--- config.mk ---
export PLATFORM = ihp-sg13g2
export DESIGN_NAME = pixel_clk_gen
export DESIGN_NICKNAME = d
export VERILOG_FILES = /design/src/rtl/pixclk_pkg.sv /design/src/rtl/pixel_clk_gen.sv
export SDC_FILE = /design/constraint.sdc
export NUM_CORES = 1
export LEC_CHECK = 0
export BUFFER_PORTS_ARGS = -buffer_cell sg13g2_buf_4
export CAP_MARGIN = 20
export CORE_ASPECT_RATIO = 0.5
export CORE_MARGIN = 17
export CORE_UTILIZATION = 30
export CTS_CLUSTER_DIAMETER = 100
export DETAILED_ROUTE_END_ITERATION = 8
export GPL_TIMING_DRIVEN = 0
export PLACE_DENSITY = 0.45
export SYNTH_ARGS = -nofsm -noshare
export SYNTH_HDL_FRONTEND = slang
export SYNTH_SLANG_ARGS = --single-unit
--- constraint.sdc ---
create_clock -name clk -period 1.8 [get_ports clk]
set_input_delay 0.09 -clock clk [delete_from_list [all_inputs] [get_ports clk]]
set_output_delay 0.09 -clock clk [all_outputs]
set_load 0.005 [all_outputs]
--- src/rtl/pixclk_pkg.sv ---
// pixclk_pkg: shared constants for the pixel clock divider.
//   DIV_W_DEFAULT       - default width of the divisor / period counter
//   DEFAULT_DIV_DEFAULT - default divisor in force after reset
//   TICK_CNT_W          - width of the optional tick counter output
package pixclk_pkg;

  localparam int unsigned DIV_W_DEFAULT       = 8;
  localparam int unsigned DEFAULT_DIV_DEFAULT = 2;
  localparam int unsigned TICK_CNT_W          = 16;

endpackage : pixclk_pkg

--- src/rtl/pixel_clk_gen.sv ---
// pixel_clk_gen: programmable integer clock divider producing a registered
// divided clock and a one-cycle tick on each of its rising edges. A new divisor
// is only adopted at a period boundary, so phases are never truncated.
//
// Ports
//   clk          in   system clock, rising edge
//   rst          in   asynchronous active-high reset
//   en           in   count enable; low freezes the divider
//   div_in       in   requested divisor (DIV_W bits)
//   div_load     in   single-cycle divisor change request
//   div_pending  out  an accepted divisor is waiting for a boundary
//   pixel_clk    out  divided clock (registered)
//   pixel_tick   out  one-cycle pulse with each pixel_clk rising edge
//   tick_count   out  16-bit wrapping tick counter (PIXCLK_TICK_COUNT_EN only)
//
// Build option: define PIXCLK_TICK_COUNT_EN to add the tick_count output.
module pixel_clk_gen
  import pixclk_pkg::*;
#(
  parameter int unsigned DIV_W       = DIV_W_DEFAULT,
  parameter int unsigned DEFAULT_DIV = DEFAULT_DIV_DEFAULT
) (
  input  logic                  clk,
  input  logic                  rst,
  input  logic                  en,
  input  logic [DIV_W-1:0]      div_in,
  input  logic                  div_load,
  output logic                  div_pending,
  output logic                  pixel_clk,
  output logic                  pixel_tick
`ifdef PIXCLK_TICK_COUNT_EN
  ,
  output logic [TICK_CNT_W-1:0] tick_count
`endif
);

  localparam logic [DIV_W-1:0] RST_DIV = DIV_W'(DEFAULT_DIV);
  localparam logic [DIV_W-1:0] ONE     = DIV_W'(1);

  logic [DIV_W-1:0] cnt_q,      cnt_d;
  logic [DIV_W-1:0] cur_div_q,  cur_div_d;
  logic [DIV_W-1:0] pend_div_q, pend_div_d;
  logic             pend_q,     pend_d;
  logic             pclk_q,     pclk_d;
  logic             tick_q,     tick_d;

  logic [DIV_W-1:0] half_div;
  logic [DIV_W-1:0] last_cnt;
  logic             degenerate;
  logic             boundary;

  // Period geometry: high phase is floor(N/2); divisors 0 and 1 make every
  // cycle a boundary so pending divisors apply on the next enabled edge.
  assign half_div   = cur_div_q >> 1;
  assign last_cnt   = cur_div_q - ONE;
  assign degenerate = (cur_div_q <= ONE);
  assign boundary   = degenerate || (cnt_q == last_cnt);

  // Next-state for counter, divisor handoff and outputs.
  always_comb begin
    cnt_d      = cnt_q;
    cur_div_d  = cur_div_q;
    pend_div_d = pend_div_q;
    pend_d     = pend_q;
    pclk_d     = pclk_q;
    tick_d     = 1'b0;

    if (en) begin
      if (cur_div_q == '0) begin
        pclk_d = 1'b0;
        tick_d = 1'b0;
      end else if (cur_div_q == ONE) begin
        pclk_d = 1'b1;
        tick_d = 1'b1;
      end else begin
        pclk_d = (cnt_q < half_div);
        tick_d = (cnt_q == '0);
      end

      if (boundary) begin
        cnt_d = '0;
        // A load landing on the boundary beats any older pending value.
        if (div_load) begin
          cur_div_d = div_in;
          pend_d    = 1'b0;
        end else if (pend_q) begin
          cur_div_d = pend_div_q;
          pend_d    = 1'b0;
        end
      end else begin
        cnt_d = cnt_q + ONE;
        if (div_load) begin
          pend_div_d = div_in;
          pend_d     = 1'b1;
        end
      end
    end else if (div_load) begin
      // Frozen: still accept the request, boundaries are not evaluated.
      pend_div_d = div_in;
      pend_d     = 1'b1;
    end
  end

  // State and output registers.
  always_ff @(posedge clk or posedge rst) begin
    if (rst) begin
      cnt_q      <= '0;
      cur_div_q  <= RST_DIV;
      pend_div_q <= '0;
      pend_q     <= 1'b0;
      pclk_q     <= 1'b0;
      tick_q     <= 1'b0;
    end else begin
      cnt_q      <= cnt_d;
      cur_div_q  <= cur_div_d;
      pend_div_q <= pend_div_d;
      pend_q     <= pend_d;
      pclk_q     <= pclk_d;
      tick_q     <= tick_d;
    end
  end

  assign div_pending = pend_q;
  assign pixel_clk   = pclk_q;
  assign pixel_tick  = tick_q;

`ifdef PIXCLK_TICK_COUNT_EN
  logic [TICK_CNT_W-1:0] tick_cnt_q, tick_cnt_d;

  // Counts ticks as they are issued; wraps naturally at all-ones.
  always_comb begin
    tick_cnt_d = tick_cnt_q;
    if (tick_d) begin
      tick_cnt_d = tick_cnt_q + TICK_CNT_W'(1);
    end
  end

  always_ff @(posedge clk or posedge rst) begin
    if (rst) begin
      tick_cnt_q <= '0;
    end else begin
      tick_cnt_q <= tick_cnt_d;
    end
  end

  assign tick_count = tick_cnt_q;
`endif

endmodule : pixel_clk_gen

--- ihp-sg13g2_excerpts/config.mk ---
# Excerpt of ihp-sg13g2/config.mk
# A value set with ?= is a default, which the design's own settings replace.
export DONT_USE_CELLS += \
sg13g2_lgcp_1 \
sg13g2_sighold \
sg13g2_slgcp_1 \
sg13g2_dfrbp_2
export MIN_ROUTING_LAYER    ?= Metal2
export MAX_ROUTING_LAYER    ?= Metal5
--- ihp-sg13g2_excerpts/tech.lef ---
# Excerpt of ihp-sg13g2/lef/sg13g2_tech.lef
LAYER Metal1
  TYPE ROUTING ;
  DIRECTION HORIZONTAL ;
  PITCH 0.42 ;
  WIDTH 0.16 ;
END Metal1
LAYER Metal2
  TYPE ROUTING ;
  DIRECTION VERTICAL ;
  PITCH 0.48 ;
  WIDTH 0.20 ;
END Metal2
LAYER Metal3
  TYPE ROUTING ;
  DIRECTION HORIZONTAL ;
  PITCH 0.42 ;
  WIDTH 0.20 ;
END Metal3
LAYER Metal4
  TYPE ROUTING ;
  DIRECTION VERTICAL ;
  PITCH 0.48 ;
  WIDTH 0.20 ;
END Metal4
LAYER Metal5
  TYPE ROUTING ;
  DIRECTION HORIZONTAL ;
  PITCH 0.42 ;
  WIDTH 0.20 ;
END Metal5
# Excerpt of ihp-sg13g2/lef/sg13g2_stdcell.lef
SITE CoreSite
  CLASS CORE ;
  SIZE 0.48 BY 3.78 ;
END CoreSite
--- ihp-sg13g2_excerpts/setRC.tcl ---
# Excerpt of ihp-sg13g2/setRC.tcl
# kohm/um and pF/um, for estimates until the routed wires are extracted.
set_layer_rc -layer Metal2 -resistance 2.53519E-03 -capacitance 1.69121E-04
set_layer_rc -layer Metal3 -resistance 1.54329E-03 -capacitance 1.82832E-04
set_layer_rc -layer Metal4 -resistance 6.31424E-04 -capacitance 1.66454E-04
set_layer_rc -layer Metal5 -resistance 6.84051E-04 -capacitance 8.57431E-05
set_wire_rc -signal -resistance 2.07259E-03 -capacitance 1.73072E-04
set_wire_rc -clock -resistance 2.48603E-03 -capacitance 1.44812E-04
--- ihp-sg13g2_excerpts/cells.lib ---
/* Excerpt of the cell library that the flow read, with its values unchanged. Cells: for some kinds
   of gate, the type with the most instances after synthesis of the first run. It also covers part
   of the worst setup path after synthesis of the first run. Delay tables are given for some arcs of
   that path, cut to the rows and columns near its slews and loads. Other cells, attributes and
   tables are omitted. */
/* ihp-sg13g2/lib/sg13g2_stdcell_typ_1p20V_25C.lib */
library (sg13g2_stdcell_typ_1p20V_25C) {
  delay_model : table_lookup;
  capacitive_load_unit (1,pf);
  leakage_power_unit : "1pW";
  time_unit : "1ns";
  voltage_unit : "1V";
  input_threshold_pct_fall : 50;
  input_threshold_pct_rise : 50;
  nom_temperature : 25;
  nom_voltage : 1.2;
  output_threshold_pct_fall : 50;
  output_threshold_pct_rise : 50;
  slew_lower_threshold_pct_fall : 20;
  slew_lower_threshold_pct_rise : 20;
  slew_upper_threshold_pct_fall : 80;
  slew_upper_threshold_pct_rise : 80;
  operating_conditions (sg13g2_stdcell_typ_1p20V_25C) {
    process : 1;
    temperature : 25;
    voltage : 1.2;
  }
  lu_table_template (TIMING_DELAY_7x7ds1) {
    variable_1 : input_net_transition;
    variable_2 : total_output_net_capacitance;
  }
  cell (sg13g2_a21o_1) {
    area : 12.7008;
    cell_leakage_power : 158.296;
    pin (X) {
      direction : "output";
      function : "((A1*A2)+B1)";
    }
    pin (A1) {
      direction : "input";
      capacitance : 0.00271758;
    }
    pin (A2) {
      direction : "input";
      capacitance : 0.00280734;
    }
    pin (B1) {
      direction : "input";
      capacitance : 0.00263163;
    }
  }
  cell (sg13g2_buf_4) {
    area : 14.5152;
    pin (X) {
      direction : "output";
      function : "A";
      timing () {
        related_pin : "A";
        timing_sense : positive_unate;
        timing_type : combinational;
        cell_fall (TIMING_DELAY_7x7ds1) {
          index_1 ("0.0186, 0.0966");
          index_2 ("0.001, 0.0936");
          values ( \
            "0.0624446, 0.126646", \
            "0.0998451, 0.165055" \
          );
        }
      }
    }
    pin (A) {
      direction : "input";
      capacitance : 0.00370215;
    }
  }
  cell (sg13g2_dfrbpq_1) {
    area : 48.9888;
    cell_leakage_power : 510.516;
    pin (Q) {
      direction : "output";
      function : "IQ";
      timing () {
        related_pin : "CLK";
        timing_sense : non_unate;
        timing_type : rising_edge;
        cell_fall (TIMING_DELAY_7x7ds1) {
          index_1 ("0.0186, 0.0966, 0.174");
          index_2 ("0.001, 0.0234, 0.039, 0.0648");
          values ( \
            "0.154285, 0.209118, 0.243731, 0.300859", \
            "0.191894, 0.246853, 0.281603, 0.338701", \
            "0.217177, 0.272107, 0.306819, 0.363899" \
          );
        }
      }
    }
    pin (CLK) {
      direction : "input";
      capacitance : 0.00276968;
    }
    pin (D) {
      direction : "input";
      capacitance : 0.00141962;
    }
    pin (RESET_B) {
      direction : "input";
      capacitance : 0.00508666;
    }
    ff (IQ,IQN) {
      clear : "RESET_B'";
      clocked_on : "CLK";
      next_state : "D";
    }
  }
  cell (sg13g2_inv_1) {
    area : 5.4432;
    cell_leakage_power : 63.0032;
    pin (Y) {
      direction : "output";
      function : "!(A)";
    }
    pin (A) {
      direction : "input";
      capacitance : 0.00286745;
    }
  }
  cell (sg13g2_nand2b_1) {
    area : 9.072;
    pin (Y) {
      direction : "output";
      function : "!(!A_N*B)";
      timing () {
        related_pin : "A_N";
        timing_sense : positive_unate;
        timing_type : combinational;
        cell_rise (TIMING_DELAY_7x7ds1) {
          index_1 ("0.174, 0.3294");
          index_2 ("0.001, 0.0234");
          values ( \
            "0.106475, 0.173123", \
            "0.136113, 0.205001" \
          );
        }
      }
    }
    pin (A_N) {
      direction : "input";
      capacitance : 0.00224218;
    }
    pin (B) {
      direction : "input";
      capacitance : 0.00302537;
    }
  }
  cell (sg13g2_nand4_1) {
    area : 10.8864;
    cell_leakage_power : 91.5718;
    pin (Y) {
      direction : "output";
      function : "!(A*B*C*D)";
    }
    pin (A) {
      direction : "input";
      capacitance : 0.00287103;
    }
    pin (B) {
      direction : "input";
      capacitance : 0.00301034;
    }
    pin (C) {
      direction : "input";
      capacitance : 0.00302907;
    }
    pin (D) {
      direction : "input";
      capacitance : 0.00299934;
    }
  }
  cell (sg13g2_nor2b_1) {
    area : 9.072;
    cell_leakage_power : 130.258;
    pin (Y) {
      direction : "output";
      function : "!(A+!B_N)";
    }
    pin (A) {
      direction : "input";
      capacitance : 0.00292348;
    }
    pin (B_N) {
      direction : "input";
      capacitance : 0.00226593;
    }
  }
  cell (sg13g2_nor4_2) {
    area : 21.7728;
    pin (Y) {
      direction : "output";
      function : "!(A+B+C+D)";
      timing () {
        related_pin : "A";
        timing_sense : negative_unate;
        timing_type : combinational;
        cell_rise (TIMING_DELAY_7x7ds1) {
          index_1 ("0.0186, 0.0966");
          index_2 ("0.001, 0.0468");
          values ( \
            "0.111204, 0.386114", \
            "0.13666, 0.41212" \
          );
        }
      }
    }
    pin (A) {
      direction : "input";
      capacitance : 0.00575888;
    }
    pin (B) {
      direction : "input";
      capacitance : 0.00571716;
    }
    pin (C) {
      direction : "input";
      capacitance : 0.00567206;
    }
    pin (D) {
      direction : "input";
      capacitance : 0.00553397;
    }
  }
  cell (sg13g2_or4_1) {
    area : 14.5152;
    pin (X) {
      direction : "output";
      function : "(A+B+C+D)";
      timing () {
        related_pin : "B";
        timing_sense : positive_unate;
        timing_type : combinational;
        cell_fall (TIMING_DELAY_7x7ds1) {
          index_1 ("0.0186, 0.0966");
          index_2 ("0.001, 0.0234");
          values ( \
            "0.181325, 0.268258", \
            "0.207851, 0.294941" \
          );
        }
      }
    }
    pin (A) {
      direction : "input";
      capacitance : 0.00258785;
    }
    pin (B) {
      direction : "input";
      capacitance : 0.00249715;
    }
    pin (C) {
      direction : "input";
      capacitance : 0.00246439;
    }
    pin (D) {
      direction : "input";
      capacitance : 0.00238229;
    }
  }
}
-- Use of the excerpt's cells after synthesis of the first run
- instances and area (cell type ; count ; area (um^2)):
    dfrbpq_1 ; 27 ; 1322.7
    nand4_1 ; 24 ; 261.3
    a21o_1 ; 19 ; 241.3
    nor2b_1 ; 17 ; 154.2
    inv_1 ; 13 ; 70.8
    nand2b_1 ; 11 ; 99.8
    buf_4 ; 2 ; 29.0
    nor4_2 ; 1 ; 21.8
    or4_1 ; 1 ; 14.5
    types not in the excerpt (20) ; 148 ; 1425.8
    total ; 263 ; 3641.2

-- Worst setup path after synthesis of the first run, arc by arc
No wires, ideal clock.
- path type: register to register
- launch clock arrival: 0.0000 ns
- arcs (cell type ; timing arc ; edges ; slew at the input (ns) ; load capacitance (pF) ; arc delay (ns) ; arrival at the output (ns)):
    dfrbpq_1 ; CLK->Q ; rise->fall ; 0.0000 ; 0.0273 ; 0.2087 ; 0.2087
    nor4_2 ; A->Y ; fall->rise ; 0.0902 ; 0.0165 ; 0.2275 ; 0.4363
    nand2b_1 ; A_N->Y ; rise->rise ; 0.2004 ; 0.0031 ; 0.1179 ; 0.5541
    nand4_1 ; D->Y ; rise->fall ; 0.0323 ; 0.0036 ; 0.1078 ; 0.6619
    buf_4 ; A->X ; fall->fall ; 0.0840 ; 0.0302 ; 0.1144 ; 0.7763
    o21ai_1 ; A1->Y ; fall->rise ; 0.0395 ; 0.0228 ; 0.2277 ; 1.0040
    a21oi_1 ; A2->Y ; rise->fall ; 0.2557 ; 0.0025 ; 0.1138 ; 1.1178
    or4_1 ; B->X ; fall->fall ; 0.0644 ; 0.0014 ; 0.1986 ; 1.3164
- arrival: 1.3164 ns
- data required time: 1.6761 ns
- setup slack: 0.3597 ns

==> results of run 1 <==
-- power by group --
part / switching (mW) / internal [mW] / total (mW)
clock: 0.169 / 0.208 / 0.377
combinational: 0.197 / 0.191 / 0.388
sequential: 0.0880 / 0.912 / 1.00
total: 0.454 / 1.31 / 1.76
-- per-stage QoR --
stage / setup TNS [ps] / hold WS [ps] / instances
after floorplan: 0 / 224 / 263
after detailed placement: -6000 / 296 / 298
final: 0 / 173 / 308
after global routing: 0 / 184 / 308
after CTS: 0 / 163 / 307
after global placement: -36.6 / 300 / 276
-- cell type report --
class	count	area (µm²)
Fill cell	772	7510
Clock buffer	5	118
Sequential cell	27	1330
Buffer	19	165
Timing Repair Buffer	40	464
Clock inverter	1	5.44
Inverter	13	70.8
Multi-Input combinational cell	203	2090
-- state kept, by name (all words and copies together) (netlist names) --
signal       flops
pixel_clk        1
cnt_q            8
pixel_tick       1
pend_div_q       8
cur_div_q        8
div_pending      1
-- placed cells by master, fill, tap and decap left out, types with 2 or more instances in the layout --
cell      count
or3_1         6
o21ai_1      10
nor2_1       10
inv_1        14
xor2_1        2
nor2b_1      17
xnor2_1       4
nand3_1      15
nor4_1       14
and3_1        3
nand2b_1     10
dfrbpq_1     23
buf_4        21
a21oi_1      11
buf_1        27
a22oi_1       9
a21o_1       19
nor3_1       10
mux2_1        2
nand3b_1      2
nand4_1      24
buf_2         9
buf_8         7
nor4_2        2
a221oi_1      3
dfrbpq_2      4
and2_1        3
nand2_1      22
-- worst max-delay path: stages (launching register included) --
cell,delay (ps)
dfrbpq_2,200
buf_4,100
nor4_2,190
buf_2,130
nand4_1,120
nand4_1,90
buf_4,100
buf_4,110
nor2_2,50
buf_8,90
buf_2,100
buf_8,100
nand4_1,50
nand4_1,120
-- worst max-delay path by stage --
stage / to / slack, ps / from
finish: pend_div_q[1]$_DFFE_PP0P_ / 120 / cur_div_q[2]$_DFFE_PP0P_
floorplan: pend_div_q[5]$_DFFE_PP0P_ / 360 / cur_div_q[2]$_DFFE_PP0P_
global route: pend_div_q[2]$_DFFE_PP0P_ / 4 / cur_div_q[2]$_DFFE_PP0P_
CTS: pend_div_q[2]$_DFFE_PP0P_ / 20 / cur_div_q[2]$_DFFE_PP0P_
detailed placement: pend_div_q[2]$_DFFE_PP0P_ / -370 / cur_div_q[2]$_DFFE_PP0P_
global placement: pend_div_q[5]$_DFFE_PP0P_ / -30 / cur_div_q[2]$_DFFE_PP0P_
-- per-layer routing --
metal	vias to the layer above	global-route usage [%]	part of all wire, %
Metal1	1073	-	-
Metal2	1032	14.3	46
Metal3	77	10.8	49
Metal4	2	0.131	5.1
Metal5	-	0	0.021
-- what timing repair did --
item / 4_1_cts / 5_1_grt
gates resized for setup: 8 / 17
setup buffers: 3 / 2
pin swaps: 2 / 6
setup endpoints to repair: 23 / 22
-- cells by family (layout without fill, tap and decap cells) --
group                  count (synthesis)  count (layout)  synth area share [%]
AO/OA/AOI/OAI                         52              52                  15.7
buffers and inverters                 33              78                  6.68
AND/OR/NAND/NOR                      143             143                  37.9
XOR/XNOR                               6               6                  2.39
multiplexers                           2               2                 0.997
flip-flops                            27              27                  36.3
==> qor.yml, run 1 <==
status: "completed"
cap_violations: 0
rsz0062_at_grt: "false"
arrival_ps: 1700
start_util_pct: 31.0
wl_metal4_um: 475
min_period_ps: 1680
antenna_found_initial: 0
hold_class: "input pin to flip-flop"
yosysMostFrequentCell: "dfrbpq_1"
diodes: 0
yosys_warnings: 1
synth.distinct_cells: 29
post-place-ws_ps: -374
fin_skew_ps: 4.73
die_x_um: 190
core_um2: 11800
reg2reg_depth: 13
dieArea_um2: 21200
syn_avg_cell_area_um2: 13.8
num_rows: 20
layout_setup_ws_ps: 123
relSlewSlack_pct: 88.5
synth_area_leaders: "dfrbpq_1 36%, nand4_1 7.2%, a21o_1 6.6%, nor4_1 4.5%, nand2_1 4.4%"
cts.sinks: 27
vias: 2184
grt_pass1_vias: 2291
final_area_um2: 4250
worstHoldStart: "div_in[0]"
p_leak_nw: 489
wl_per_cell_um: 30.3
critical_path_class: "flip-flop to flip-flop"
worstReg2RegStart: "cur_div_q[2]$_DFFE_PP0P_"
grt.total_usage_pct: 6.18
finalSetupViolCount: 0
die_h_um: 112
layout.nets: 321
antenna_left: 0
post-route-util_pct: 36.1
netlist_top_cells_count: "27 x dfrbpq_1, 24 x nand4_1, 22 x nand2_1, 19 x a21o_1, 17 x nor2b_1"
grt_max_degree: 9
h-tree-depth: 2
drt_iter0_drc: 200
place_congestion: 0.464
synth_flop_cell: "dfrbpq_1"
drv_fanout: 0
cts_buffers: 5
ir_worst_vdd_v: 0.00364
worstSkewPairLatency_ps: 150
clk_path_buf_depth: 2
drive_gt1_share_pct: 14.9
post-route-period-util_pct: 93.2
syn-cell-area_um2: 3640
hold_violations: 0
netlist_instances: 263
dr.pass1.iters: 4
whs_endpoint: "pend_div_q[0]$_DFFE_PP0P_"
io_buffer_count: 13
synthesis.nets: 275
ys_seq_elements: 27
r2r_slack_ps: 120
wl_metal3_um: 4600
post_dp_cell_area_um2: 3990
io-pin-count: 15
cts_hold_buf: 0
power.density_nw_per_um2: 416
r2r_end: "pend_div_q[1]$_DFFE_PP0P_"
drc: 0
crit_fanout: 8
slew_viol_final: 0
metal2_length_um: 4270
wirelength_um: 9340
clk_pin_slew_worst_paths_ps: 40
cp.required_ps: 1820
cts_tree: "built"
crit_path_start_kind: "flip-flop"
yosysTopAreaCellShare_pct: 36.3
hold_path_depth: 3
fmax_ghz: 0.596
gr-total-overflow: 0
total_power_mw: 1.76
syn2layout_area_growth_pct: 16.6
grt_pass1_wl_um: 14900
root_buffer: "buf_8"
avgViaCountPerCell: 7.09
place_hpwl_um: 6960
end_kind: "flip-flop"
taps: 0
yosysTopAreaCell: "dfrbpq_1"
worst_pin_slew_ps: 287
seq_area_frac_synth_pct: 36.3
No activity file was read; power rests on OpenSTA's default activity.
==> inputs of run 2 (changes only) <==
--- a/config.mk
+++ b/config.mk
@@ -7,13 +7,16 @@
 export LEC_CHECK = 0
 export BUFFER_PORTS_ARGS = -buffer_cell sg13g2_buf_4
 export CAP_MARGIN = 20
+export CELL_PAD_IN_SITES_DETAIL_PLACEMENT = 0
+export CELL_PAD_IN_SITES_GLOBAL_PLACEMENT = 1
 export CORE_ASPECT_RATIO = 0.5
 export CORE_MARGIN = 17
 export CORE_UTILIZATION = 30
 export CTS_CLUSTER_DIAMETER = 100
 export DETAILED_ROUTE_END_ITERATION = 8
 export GPL_TIMING_DRIVEN = 0
-export PLACE_DENSITY = 0.45
+export HOLD_SLACK_MARGIN = 0.12
+export PLACE_DENSITY = 0.55
 export SYNTH_ARGS = -nofsm -noshare
 export SYNTH_HDL_FRONTEND = slang
 export SYNTH_SLANG_ARGS = --single-unit
==> qor.yml, run 2 (synthesis gave the netlist of run 1 again) <==
status: "completed"
layout_setup_ws_ps: 114
hold_path_depth: 3
cts_buffers: 5
crit_fanout: 8
slew_viol_final: 0
drive_gt1_share_pct: 14.4
die_x_um: 190
worst_pin_slew_ps: 305
end_kind: "flip-flop"
grt_pass1_vias: 2261
arrival_ps: 1700
p_leak_nw: 484
critical_path_class: "flip-flop to flip-flop"
hold_class: "input pin to flip-flop"
reg2reg_depth: 13
rsz0062_at_grt: "true"
start_util_pct: 31.0
finalSetupViolCount: 0
dr.pass1.iters: 4
grt.total_usage_pct: 6.32
num_rows: 20
gr-total-overflow: 0
dieArea_um2: 21200
place_congestion: 0.480
taps: 0
crit_path_start_kind: "flip-flop"
wirelength_um: 9710
power.density_nw_per_um2: 415
worstSkewPairLatency_ps: 150
reg_top3: "cnt_q: 8 flops, cur_div_q: 8 flops, pend_div_q: 8 flops"
drt_iter0_drc: 137
cts_tree: "built"
hold_violations: 0
core_um2: 11800
vias: 2183
relSlewSlack_pct: 87.8
cap_violations: 0
h-tree-depth: 2
antenna_left: 0
io-pin-count: 15
avgViaCountPerCell: 7.00
cts_hold_buf: 0
setup_tns_ps: 0
drv_fanout: 0
grt_max_degree: 9
dp_cells: 298
whs_ps: 174
most-common-layout-cells: "31 x buf_1, 24 x nand4_1, 22 x nand2_1, 22 x dfrbpq_1, 19 x a21o_1"
cts.sinks: 27
fin_skew_ps: 3.54
wl_per_cell_um: 31.1
diodes: 0
total_power_mw: 1.77
io_buffer_count: 13
ir_worst_vdd_v: 0.00306
post-place-ws_ps: -383
fmax_ghz: 0.593
antenna_found_initial: 0
post-route-period-util_pct: 93.7
place_hpwl_um: 7060
min_period_ps: 1690
layout.nets: 325
clk_pin_slew_worst_paths_ps: 30
grt_pass1_wl_um: 15300
drc: 0
syn2layout_area_growth_pct: 16.9
clk_path_buf_depth: 2
root_buffer: "buf_8"
cp.required_ps: 1810
mostFrequentLayoutCell: "buf_1"
die_h_um: 112
layout.cells.non_filler: 312
[run 2: power by group]
part,internal (mW),switching (mW)
combinational,0.191,0.201
clock,0.208,0.167
sequential,0.912,0.0892
[run 2: final cells by class]
| cell class | instances | area (µm²) |
|---|---|---|
| fill | 792 | 7500 |
| multi-input combinational | 203 | 2080 |
| sequential | 27 | 1330 |
| clock buffer | 5 | 118 |
| timing repair buffer | 44 | 486 |
| clock inverter | 1 | 5.44 |
| inverter | 13 | 70.8 |
| buffer | 19 | 171 |
[run 2: through the flow]
step | cell area (µm²) | utilization (%)
after floorplan | 3640 | -
after global placement | 3830 | 32.6
after detailed placement | 3990 | 33.9
after CTS | 4180 | 35.5
after global routing | 4260 | 36.2
final | 4260 | 36.2
[run 2: worst max-delay path, cell delays in order (launching register included)]
cell and delay [ps]:
dfrbpq_1 190, buf_4 100, nor4_2 200, buf_1 130
nand4_1 120, nand4_1 80, buf_4 100, buf_2 120
nor2_2 60, buf_8 90, buf_2 100, buf_8 90
nand4_1 50, nand4_1 110
[run 2: what timing repair did]
item | in CTS | in global routing
gates resized for setup | 10 | 12
setup buffers | 3 | 6
setup endpoints to repair | 23 | 22
pin swaps | 2 | 5
[run 2: path summary, 6_finish.rpt]
check	start	endpoint	slack [ps]
setup / recovery	cur_div_q[2]$_DFFE_PP0P_	pend_div_q[1]$_DFFE_PP0P_	110
hold reg to reg	pixel_clk$_DFFE_PP0P_	pixel_clk$_DFFE_PP0P_	310
setup reg to reg	cur_div_q[2]$_DFFE_PP0P_	pend_div_q[1]$_DFFE_PP0P_	110
max in group asynchronous	rst	cur_div_q[6]$_DFFE_PP0P_	1020
hold / removal	div_in[0]	pend_div_q[0]$_DFFE_PP0P_	170
min in group asynchronous	rst	div_pending$_DFF_PP0_	380
[run 2: layer usage]
metal   wire, µm  vias to the layer above  global-route usage (%)
Metal5         6                        -                       0
Metal3      4790                       71                    11.0
Metal2      4560                     1025                    14.5
Metal1         -                     1083                       -
Metal4       358                        4                   0.196
==> inputs of run 3 (changes only) <==
--- a/config.mk
+++ b/config.mk
@@ -9,14 +9,14 @@
 export CAP_MARGIN = 20
 export CELL_PAD_IN_SITES_DETAIL_PLACEMENT = 0
 export CELL_PAD_IN_SITES_GLOBAL_PLACEMENT = 1
-export CORE_ASPECT_RATIO = 0.5
 export CORE_MARGIN = 17
-export CORE_UTILIZATION = 30
+export CORE_UTILIZATION = 48
 export CTS_CLUSTER_DIAMETER = 100
 export DETAILED_ROUTE_END_ITERATION = 8
 export GPL_TIMING_DRIVEN = 0
 export HOLD_SLACK_MARGIN = 0.12
-export PLACE_DENSITY = 0.55
+export PLACE_DENSITY = 0.82
+export RECOVER_POWER = 50
 export SYNTH_ARGS = -nofsm -noshare
 export SYNTH_HDL_FRONTEND = slang
 export SYNTH_SLANG_ARGS = --single-unit
==> qor.yml, run 3 (synthesis gave the netlist of run 1 again) <==
cp-startpoint: "cur_div_q[2]$_DFFE_PP0P_"
fin_skew_ps: 5.08
p_seq_share_pct: 61.5
layout_setup_ws_ps: 115
most-common-layout-cells: "27 x buf_1, 25 x dfrbpq_1, 24 x nand4_1"
post-route-util_pct: 58.1
avgViaCountPerCell: 6.59
r2r_slack_ps: 110
clk_pin_slew_worst_paths_ps: 50
vias: 2037
p_int_mw: 1.20
status: "completed"
relSlewSlack_pct: 89.7
grt_busiest_layer: "Metal2"
hold_path_depth: 4
worstHoldStart: "en"
ir_worst_vdd_v: 0.00370
nFillCells: 403
cap_violations: 0
drt_iter0_drc: 121
comb_power_share_pct: 23.7
p_clk_share_pct: 14.7
dr.pass1.iters: 4
drc: 0
min_period_ps: 1690
hold_class: "input pin to flip-flop"
root_buffer: "buf_4"
metal2_usage_pct: 18.6
fmax_ghz: 0.593
h-tree-depth: 2
use_metal4_pct: 0
final_area_um2: 4180
io-pin-count: 15
power.density_nw_per_um2: 387
worstSkewPairLatency_ps: 200
place_congestion: 0.453
hold_violations: 0
slew_viol_final: 0
num_rows: 22
end_kind: "flip-flop"
drive_gt1_share_pct: 12.6
p_leak_nw: 207
dp_cells: 298
arrival_ps: 1750
metal3_usage_pct: 13.1
diodes: 0
post-route-period-util_pct: 93.6
whs_endpoint: "cnt_q[1]$_DFFE_PP0P_"
critical_path_class: "flip-flop to flip-flop"
cp.required_ps: 1870
crit_path_start_kind: "flip-flop"
taps: 0
whs_ps: 191
max_stage_delay_ps: 200
start_util_pct: 50.7
rsz0062_at_grt: "false"
antenna_found_initial: 0
worstReg2RegStart: "cur_div_q[2]$_DFFE_PP0P_"
wl_per_cell_um: 26.0
cts.sinks: 27
gr-total-overflow: 0
grt_pass1_wl_um: 12900
syn2layout_area_growth_pct: 14.7
post_dp_cell_area_um2: 3990
path_cells: "buf_4 > nor4_2 > buf_2 > buf_1 > nand3_1 > buf_2 > buf_1 > o21ai_1 > buf_1 > a21o_1 > nand4_1"
cts_tree: "built"
place_hpwl_um: 6070
drv_fanout: 0
switching_share_pct: 25.6
die_x_um: 121
cts_buffers: 5
worst_pin_slew_ps: 258
core_um2: 7190
reg_top3: "cnt_q: 8 flops, cur_div_q: 8 flops, pend_div_q: 8 flops"
reg2reg_depth: 11
finalSetupViolCount: 0
layout.nets: 322
wirelength_um: 8030
power_switching_uw: 414
r2r_end: "pend_div_q[2]$_DFFE_PP0P_"
antenna_left: 0
post-place-ws_ps: -268
grt_pass1_vias: 2111
slowest_stage: "dfrbpq_1"
grt.total_usage_pct: 7.77
mostFrequentLayoutCell: "buf_1"
cpMostUsedCell: "buf_1"
layout.cells.non_filler: 309
dieArea_um2: 14700
clk_path_buf_depth: 2
io_buffer_count: 13
die_h_um: 121
grt_max_degree: 9
crit_fanout: 8
## run 3: cell types whose count changed in the layout (fill, tap and decap cells not counted), sizes merged
cell / before / now
dlygate4sd3: 0 / 1
buf: 68 / 60
dlygate4sd2: 0 / 4
## run 3: timing repair
action | in CTS | in global routing
cloned | 0 | 0
setup buffers | 4 | 1
hold buffers | 1 | 0
pin swaps | 2 | 2
endpoints found under the hold margin | 1 | 0
setup endpoints to repair | 24 | 22
resized for setup | 4 | 14
## run 3: layer usage
metal,vias to the layer above,wire [µm]
Metal2,916,4140
Metal1,1074,-
Metal3,47,3700
Metal4,0,189
Metal5,-,0
## run 3: through the flow
step	TNS, ps	power, mW
2_1_floorplan	0	1.26
3_3_place_gp	0	1.34
3_5_place_dp	-3790	1.37
4_1_cts	0	1.61
5_1_grt	0	1.69
6_report	0	1.62
## run 3: power by group through the flow
| stage | Combinational [mW] | Clock (mW) | Sequential, mW |
|---|---|---|---|
| 3_3_place_gp | 0.347 | 0 | 0.997 |
| 6_report | 0.384 | 0.238 | 0.995 |
| 5_1_grt | 0.419 | 0.265 | 1.00 |
| 2_1_floorplan | 0.283 | 0 | 0.973 |
| 4_1_cts | 0.373 | 0.243 | 0.992 |
| 3_5_place_dp | 0.369 | 0 | 1.00 |
## run 3: critical path: cells and delay by family (launching register included)
family / cells / cell delay, ps
compound gates: 2 / 240
buf+inv: 6 / 740
flops: 1 / 200
simple gates: 3 / 360
## run 3: layout make-up
class                   instances  area [µm²]  area share (%)
clock buffers                   5        72.6            1.74
plain buffers                  19         165            3.95
clock inverters                 1        5.44           0.130
repair buffers                 41         450            10.8
inverters                      13        70.8            1.69
flip-flops and latches         27        1330            31.8
multi-input cells             203        2090            50.0
## run 3: worst max-delay path by stage
stage | cells after the start | end | slack, ps
after floorplan | 7 | pend_div_q[5]$_DFFE_PP0P_ | 360
after global placement | 7 | pend_div_q[5]$_DFFE_PP0P_ | 10
after detailed placement | 12 | pend_div_q[0]$_DFFE_PP0P_ | -270
after CTS | 13 | pend_div_q[0]$_DFFE_PP0P_ | 10
after global routing | 12 | cur_div_q[2]$_DFFE_PP0P_ | 20
final | 11 | pend_div_q[2]$_DFFE_PP0P_ | 110
